===== src/rtl/control_unit_mc.sv =====
// control_unit_mc: multicycle control FSM (fetch/decode/execute) for the ADD/SUB/AND/ADDI subset.
// Optional OVERFLOW_TRAP_EN: suppress overflowing writeback and enter a sticky TRAP state.
module control_unit_mc #(
    parameter int FETCH_WAIT = 2
) (
    input  logic       clk,
    input  logic       reset,
    input  logic [5:0] OPCODE,
    input  logic [5:0] FUNCT,
    input  logic       Of,
    input  logic       Zr,
    output logic       PC_w,
    output logic       MEM_w,
    output logic       IR_w,
    output logic       RB_w,
    output logic       AB_w,
    output logic [2:0] ULA_c,
    output logic       M_WREG,
    output logic       M_ULAA,
    output logic [1:0] M_ULAB,
    output logic       illegal_op,
    output logic       trap,
    output logic [2:0] state_dbg
);
    typedef enum logic [2:0] {
        RST     = 3'd0,
        FETCH   = 3'd1,
        DECODE  = 3'd2,
        EXEC_R  = 3'd3,
        EXEC_I  = 3'd4,
        ILLEGAL = 3'd5,
        TRAP    = 3'd6
    } state_t;

    localparam logic [3:0] LAST = 4'(FETCH_WAIT - 1);

    state_t     state_q, state_d;
    logic [3:0] cnt_q, cnt_d;
    logic       r_ok, i_ok, ovf, fetch_done, unused_ok;
    logic [2:0] ula_r;
    logic       pc_w_q, ir_w_q, rb_w_q, ab_w_q, m_wreg_q, m_ulaa_q, ill_q, trap_q;
    logic [2:0] ula_c_q;
    logic [1:0] m_ulab_q;

    assign r_ok       = OPCODE == 6'h00 && (FUNCT == 6'h20 || FUNCT == 6'h22 || FUNCT == 6'h24);
    assign i_ok       = OPCODE == 6'h08;
    assign ula_r      = FUNCT == 6'h22 ? 3'b010 : FUNCT == 6'h24 ? 3'b011 : 3'b001;
    assign fetch_done = cnt_q == LAST;
    assign unused_ok  = ^{Zr, Of};

`ifdef OVERFLOW_TRAP_EN
    // Overflow must block the write in the same cycle, so this gate stays combinational.
    assign ovf  = Of;
    assign RB_w = rb_w_q & ~Of;
`else
    assign ovf  = 1'b0;
    assign RB_w = rb_w_q;
`endif

    always_comb begin
        state_d = state_q;
        cnt_d   = 4'd0;
        case (state_q)
            RST:            state_d = FETCH;
            FETCH: begin
                state_d = fetch_done ? DECODE : FETCH;
                cnt_d   = fetch_done ? 4'd0 : cnt_q + 4'd1;
            end
            DECODE:         state_d = r_ok ? EXEC_R : i_ok ? EXEC_I : ILLEGAL;
            EXEC_R, EXEC_I: state_d = ovf ? TRAP : FETCH;
            ILLEGAL:        state_d = FETCH;
            TRAP:           state_d = TRAP;
            default:        state_d = RST;
        endcase
    end

    // Outputs are decoded from the next state so they line up with state_q after the edge.
    always_ff @(posedge clk) begin
        if (reset) begin
            state_q  <= RST;
            cnt_q    <= 4'd0;
            pc_w_q   <= 1'b0;
            ir_w_q   <= 1'b0;
            rb_w_q   <= 1'b0;
            ab_w_q   <= 1'b0;
            ula_c_q  <= 3'b000;
            m_wreg_q <= 1'b0;
            m_ulaa_q <= 1'b0;
            m_ulab_q <= 2'b00;
            ill_q    <= 1'b0;
            trap_q   <= 1'b0;
        end else begin
            state_q  <= state_d;
            cnt_q    <= cnt_d;
            pc_w_q   <= state_d == FETCH && cnt_d == LAST;
            ir_w_q   <= state_d == FETCH && cnt_d == LAST;
            rb_w_q   <= state_d == EXEC_R || state_d == EXEC_I;
            ab_w_q   <= state_d == DECODE;
            ula_c_q  <= (state_d == FETCH || state_d == EXEC_I) ? 3'b001 :
                        state_d == EXEC_R ? ula_r : 3'b000;
            m_wreg_q <= state_d == EXEC_R;
            m_ulaa_q <= state_d == EXEC_R || state_d == EXEC_I;
            m_ulab_q <= state_d == FETCH ? 2'b01 : state_d == EXEC_I ? 2'b10 : 2'b00;
            ill_q    <= state_d == ILLEGAL;
            trap_q   <= state_d == TRAP;
        end
    end

    assign PC_w       = pc_w_q;
    assign MEM_w      = 1'b0;
    assign IR_w       = ir_w_q;
    assign AB_w       = ab_w_q;
    assign ULA_c      = ula_c_q;
    assign M_WREG     = m_wreg_q;
    assign M_ULAA     = m_ulaa_q;
    assign M_ULAB     = m_ulab_q;
    assign illegal_op = ill_q;
    assign trap       = trap_q;
    assign state_dbg  = state_q;
endmodule


===== config.mk =====
export PLATFORM = ihp-sg13g2
export DESIGN_NAME = control_unit_mc
export DESIGN_NICKNAME = d
export VERILOG_FILES = /design/src/rtl/control_unit_mc.sv
export SDC_FILE = /design/constraint.sdc
export NUM_CORES = 1
export LEC_CHECK = 0
export BUFFER_PORTS_ARGS = -buffer_cell sg13g2_buf_2
export CORE_AREA = 18 18 81 84
export CTS_CLUSTER_DIAMETER = 100
export DETAILED_ROUTE_END_ITERATION = 16
export DIE_AREA = 0 0 99 102
export PLACE_DENSITY = 0.6
export SLEW_MARGIN = 5
export SYNTH_ARGS = -nofsm -noshare
export SYNTH_HDL_FRONTEND = slang
export SYNTH_SLANG_ARGS = --single-unit

===== constraint.sdc =====
create_clock -name clk -period 1.15 [get_ports clk]
set_input_delay 0.115 -clock clk [delete_from_list [all_inputs] [get_ports clk]]
set_output_delay 0.115 -clock clk [all_outputs]
set_load 0.03 [all_outputs]

==> flow_summary_export.csv, run 1 <==
group,metric,value,unit
setup_path,cp_num_cells,4,
setup_path,endpoint,"ULA_c[0]",
clock_tree,cts_root_buf,"buf_2",
placement,portBuffers,28,
clock_tree,cts_resized,0,
timing,fmax,1080,MHz
die,rows,17,
setup_path,r2r_slack,230,ps
clock_tree,clock-sinks,17,
setup_path,r2r_end,"ULA_c[0]",
setup_path,crit_buf_inv,0,
die,io_pins,33,
setup_path,crit_required,1220,ps
setup_path,worstSetupStartpoint,"state_dbg[2]",
drt,vias_per_cell,4.71,
setup_path,end_kind,"flip-flop",
timing,fin_setup_tns,0,ps
run_status,status,"completed",
synth,synth_ff_type,"dfrbpq_1",
synth,yosys_warnings,1,
timing,finalWorstSetupSlack,228,ps
grt,grt_usage,3.88,%
pwr,pwr-share-seq,72.2,%
synth,ys_ff_latch,17,
synth,synth.most_common_cell,"dfrbpq_1",
synth,synth.largest_area_cell,"dfrbpq_1",
drt,routed_wl,2530,µm
finish,fin_nets,139,
job,cap_violations,0,
timing,slew-limit-headroom,93.1,%
clock_tree,htreeDepth,2,
grt,grt_antenna_before_repair,0,
pwr,clkPwrFrac,20.5,%
finish,fin_cells,124,
setup_path,r2r-start,"state_dbg[2]",
setup_path,crit_arrival,1000,ps
synth,ys_types,25,
synth,ys_seq_area_share,59.1,%
setup_path,startpoint_type,"flip-flop",
setup_path,max_stage_delay,230,ps
die,tap_cells,0,
placement,gp_congestion,0.471,
timing,finalCritPeriodShare,80.2,%
clock_tree,cts.path.max_buffers,2,
placement,dp_slack,239,ps
pwr,p_total,1.13,mW
setup_path,slowest_stage,"dfrbpq_1",
drt,drc,0,
timing,grt_setup_unrepaired,"false",
timing,drv_slew,0,
synth,synth_cells,74,
synth,syn-mean-instance-area,19.1,µm²
clock_tree,hold_buffers,0,
pwr,leakagePower,141,nW
clock_tree,numCtsBuffers,5,
timing,setup_viol,0,
clock_tree,clk_latency,190,ps
clock_tree,cts_setup_buffers,0,
setup_path,path_max_fanout,5,
pwr,p_switching,0.191,mW
timing,layout_min_cycle_time,922,ps
synth,ys_top_cells_by_area,"dfrbpq_1 59%, a21oi_1 4.5%, nor2_1 3.6%",
setup_path,crit_type,"reg2reg",
pwr,powerDensity,616,nW/µm²
pwr,p_sw_share,16.9,%
die,start_util,35.2,%
pwr,p_int,0.935,mW
drt,via_count,584,
setup_path,cpLargestDelayFamily,"simple AND/OR/NAND/NOR gates",
synth,synth.cell_area,1410,µm²
grt,grt_pass1_vias,662,
synth,synthTopCellsByCount,"17 x dfrbpq_1, 7 x a21oi_1, 7 x nor2_1",
clock_tree,tritoncts,"done",
drt,wl_per_cell,20.4,µm
die,die_w,99,µm
finish,drive_above_1_share,34.7,%
finish,syn_to_final_growth,29.6,%
timing,worst_pin_slew,173,ps
drt,drtAntennaViolNets,0,
clock_tree,path_clk_slew,60,ps
timing,drv_fanout,0,
finish,final_core_util,45.6,%
finish,insertedDiodeCount,0,
die,dieArea,10100,µm²
grt,grt-ovfl-total,0,
worst_hold_path,hold_class,"in2reg",
pwr,p_comb_share,7.3,%
pwr,peakVddDrop,0.00207,V
synth,synth_top_cell_area_share,59.1,%
setup_path,reg2reg_depth,4,
grt,grt_pass1_wl,4050,µm
drt,drt_iter0_markers,52,
grt,grt_max_degree,7,
timing,hold_viol,0,
die,die_h,102,µm
timing,finalClockSkew,10.4,ps
die,core_area,4010,µm²
placement,placed_cells,116,
drt,dr.pass1.iters,2,
setup_path,crit_chain,"nand2b_1 > nor4_2 > nor2b_1 > or3_1",
==> stage by stage <==
stage,hold WS [ps],instance area [µm²]
finish,73.2,1830
global route,54.3,1830
CTS,59.6,1830
detailed placement,281,1770
global placement,272,1770
floorplan,168,1530
==> final cells by class <==
cell class	instances	area (µm²)
sequential	17	833
fill	256	2180
inverter	2	10.9
multi-input combinational	49	523
timing repair buffer	29	261
clock buffer	5	45.4
clock inverter	3	16.3
tie	19	138
==> worst min-delay path by stage <==
stage	start	to	slack (ps)	cells after the start
after floorplan	reset	state_dbg[1]	170	1
final	reset	state_dbg[1]	70	2
after detailed placement	reset	state_dbg[1]	280	2
after CTS	reset	state_dbg[1]	60	2
after global placement	reset	state_dbg[1]	270	2
after global routing	reset	state_dbg[1]	50	2
==> sequential cells by signal, indices dropped and copies added, names as in the netlist <==
| name | cells |
|---|---|
| AB_w | 1 |
| IR_w | 1 |
| M_ULAA | 1 |
| M_ULAB | 2 |
| M_WREG | 1 |
| ULA_c | 2 |
| cnt_q | 4 |
| illegal_op | 1 |
| state_dbg | 3 |
| trap | 1 |
==> placed cells by master (no fill, tap or decap) <==
cell | netlist | routed
buf_2 | 0 | 33
dfrbpq_1 | 17 | 17
tiehi | 1 | 17
nor2_1 | 7 | 7
a21oi_1 | 7 | 7
inv_1 | 2 | 5
nand2b_1 | 5 | 5
nand3_1 | 4 | 4
or2_1 | 3 | 3
xor2_1 | 3 | 3
nor2b_2 | 2 | 2
nor3_2 | 2 | 2
nand2_2 | 2 | 2
nor4_2 | 2 | 2
nor4_1 | 2 | 2
nor2b_1 | 2 | 2
tielo | 1 | 2
or2_2 | 1 | 1
or3_2 | 1 | 1
o21ai_1 | 1 | 1
a221oi_1 | 1 | 1
nor3_1 | 1 | 1
nand2_1 | 1 | 1
or3_1 | 1 | 1
and4_1 | 1 | 1
buf_1 | 4 | 1
==> metal layers <==
| layer | wire length [µm] | up-vias | GRT usage [%] |
|---|---|---|---|
| Metal1 | - | 340 | - |
| Metal2 | 1540 | 242 | 11.0 |
| Metal3 | 978 | 2 | 5.09 |
| Metal4 | 10 | 0 | 0 |
| Metal5 | 0 | - | 0 |
==> worst register-to-register path: cells and delay by family (launching register included) <==
kind | cells | stage delay (ps)
DFF | 1 | 230
and+or+nand+nor | 4 | 570
==> logic make-up after synthesis <==
logic type | share of synthesized area [%]
buf+inv | 2.83
flops | 59.1
simple gates | 27.8
other cells | 1.03
xor+xnor | 3.09
compound gates | 6.18
==> power groups by stage <==
stage	clock, mW	combinational [mW]	sequential [mW]
global placement	0	0.0802	0.826
finish	0.231	0.0822	0.813
floorplan	0	0.0385	0.837
CTS	0.242	0.0819	0.813
global route	0.268	0.0901	0.812
detailed placement	0	0.0818	0.826
(Power assumes the default switching activity.)
==> inputs of run 2 (changes only) <==
--- a/config.mk
+++ b/config.mk
@@ -10,7 +10,7 @@
 export CTS_CLUSTER_DIAMETER = 100
 export DETAILED_ROUTE_END_ITERATION = 16
 export DIE_AREA = 0 0 99 102
-export PLACE_DENSITY = 0.6
+export PLACE_DENSITY = 0.62
 export SLEW_MARGIN = 5
 export SYNTH_ARGS = -nofsm -noshare
 export SYNTH_HDL_FRONTEND = slang
==> constraint.sdc (replaced) <==
create_clock -name clk -period 0.8 [get_ports clk]
set_input_delay 0.08 -clock clk [delete_from_list [all_inputs] [get_ports clk]]
set_output_delay 0.08 -clock clk [all_outputs]
set_load 0.03 [all_outputs]
==> run 2 against run 1 <==
  * The flow now finishes with violations (negative setup slack)
  * Clock power increased by 39%
  * Die area stayed put
  * Power up 45%
  * Clock skew is 4.7 ps lower
  * Register-to-register slack got worse by 250 ps
  * Critical endpoint is now ULA_c[1]
==> flow_summary_export.csv, run 2 (same netlist as run 1, synthesis figures left out) <==
group,metric,value,unit
run_status,status,"complete, but fails checks",
run_status,violations,"negative setup slack",
drt,drtAntennaViolNets,0,
timing,drv_slew,0,
timing,setup_viol,5,
finish,drive_above_1_share,36.6,%
setup_path,crit_chain,"nor2b_2 > nand3_1 > nor3_2 > and4_1",
finish,fin_nets,160,
grt,grt_usage,3.84,%
die,core_area,4010,µm²
drt,wl_metal3,1120,µm
setup_path,crit_required,870,ps
setup_path,max_stage_delay,190,ps
die,rows,17,
die,die_h,102,µm
grt,grt_max_degree,7,
drt,via_count,671,
clock_tree,tritoncts,"done",
die,start_util,35.2,%
grt,grt_pass1_vias,680,
setup_path,crit_buf_inv,0,
drt,metal2_length,1480,µm
timing,finalCritPeriodShare,103,%
placement,portBuffers,28,
grt,grt_antenna_before_repair,0,
setup_path,slowest_stage,"dfrbpq_2",
clock_tree,htreeDepth,2,
timing,fmax,1220,MHz
timing,drv_fanout,0,
grt,grt-ovfl-total,0,
drt,route.metal4.wl,23,µm
finish,syn_to_final_growth,43.4,%
pwr,powerDensity,806,nW/µm²
timing,layout_min_cycle_time,822,ps
finish,fill_cells,248,
pwr,leakagePower,132,nW
setup_path,crit_type,"reg2reg",
clock_tree,clk_latency,190,ps
clock_tree,path_clk_slew,60,ps
timing,slew-limit-headroom,93.4,%
drt,vias_per_cell,4.63,
clock_tree,clock-sinks,17,
drt,drc,0,
finish,final_common_cell,"buf_2",
pwr,peakVddDrop,0.00296,V
die,dieArea,10100,µm²
timing,grt_setup_unrepaired,"true",
finish,final_core_util,50.4,%
clock_tree,cts.path.max_buffers,2,
drt,drt_iter0_markers,37,
setup_path,end_kind,"flip-flop",
setup_path,cpLargestDelayFamily,"simple AND/OR/NAND/NOR gates",
clock_tree,hold_buffers,0,
timing,finalClockSkew,5.69,ps
setup_path,startpoint_type,"flip-flop",
grt,grt_pass1_wl,4020,µm
clock_tree,numCtsBuffers,5,
finish,largest_register,"cnt_q",
drt,routed_wl,2630,µm
timing,worst_pin_slew,165,ps
finish,multi_input_comb_area,555,µm²
timing,finalWorstSetupSlack,-22.2,ps
setup_path,crit_arrival,890,ps
drt,dr.pass1.iters,4,
die,io_pins,33,
die,die_w,99,µm
die,tap_cells,0,
drt,wl_per_cell,18.1,µm
finish,insertedDiodeCount,0,
timing,fin_setup_tns,-71.1,ps
worst_hold_path,hold_class,"in2reg",
finish,largest_reg_flops,4,
setup_path,path_max_fanout,3,
timing,hold_viol,0,
job,cap_violations,0,
clock_tree,cts_root_buf,"buf_2",
finish,seq_area,840,µm²
finish,final_cell_mix,"34 x buf_2, 21 x buf_1, 17 x tiehi",
placement,gp_congestion,0.549,
placement,dp_slack,-38.7,ps
placement,dpl.hpwl,2150,µm
setup_path,r2r_slack,-20,ps
==> run 2: timing repair <==
| action | CTS | global route |
|---|---|---|
| pin swaps | 4 | 3 |
| setup endpoints to repair | 6 | 10 |
| gates cloned | 0 | 0 |
| gates resized for setup | 0 | 5 |
| setup buffers | 1 | 1 |
==> run 2: stage by stage <==
step / power (mW) / cells / area [µm²] / hold WS, ps
2_1_floorplan: 1.26 / 91 / 1550 / 133
3_3_place_gp: 1.32 / 135 / 1920 / 308
3_5_place_dp: 1.32 / 135 / 1920 / 308
4_1_cts: 1.63 / 144 / 1990 / 106
5_1_grt: 1.69 / 145 / 2020 / 104
6_report: 1.63 / 145 / 2020 / 111
==> run 2: final timing paths <==
kind | start | to | cells past startpoint
hold reg to reg | state_dbg[0] | M_ULAB[1] | 3
setup / recovery | state_dbg[1] | ULA_c[1] | 4
hold / removal | reset | M_ULAB[1] | 4
setup reg to reg | state_dbg[1] | ULA_c[1] | 4
==> run 2: power breakdown <==
group          internal [mW]  total, mW  switching [mW]
logic                 0.0590      0.139          0.0796
registers               1.17       1.17         0.00557
clock network          0.135      0.320           0.184
==> run 2: layout make-up <==
type                       instances  share of cell area [%]
timing repair buffer              50                    20.6
inverter                           2                   0.539
sequential                        17                    41.6
multi-input combinational         49                    27.5
clock buffer                       5                    2.24
clock inverter                     3                   0.808
tie                               19                    6.82
==> run 2: per-layer routing <==
metal   up-vias  global-route usage, %  part of all wire (%)
Metal3        4                   5.91                    43
Metal4        0                      0                  0.88
Metal5        -                      0                     0
Metal1      382                      -                     -
Metal2      285                   9.83                    56
==> run 2: worst reg2reg max path, stage delays in order (launching register included) <==
cell      delay, ps
dfrbpq_2        190
nor2b_2         120
nand3_1         120
nor3_2          120
and4_1          150
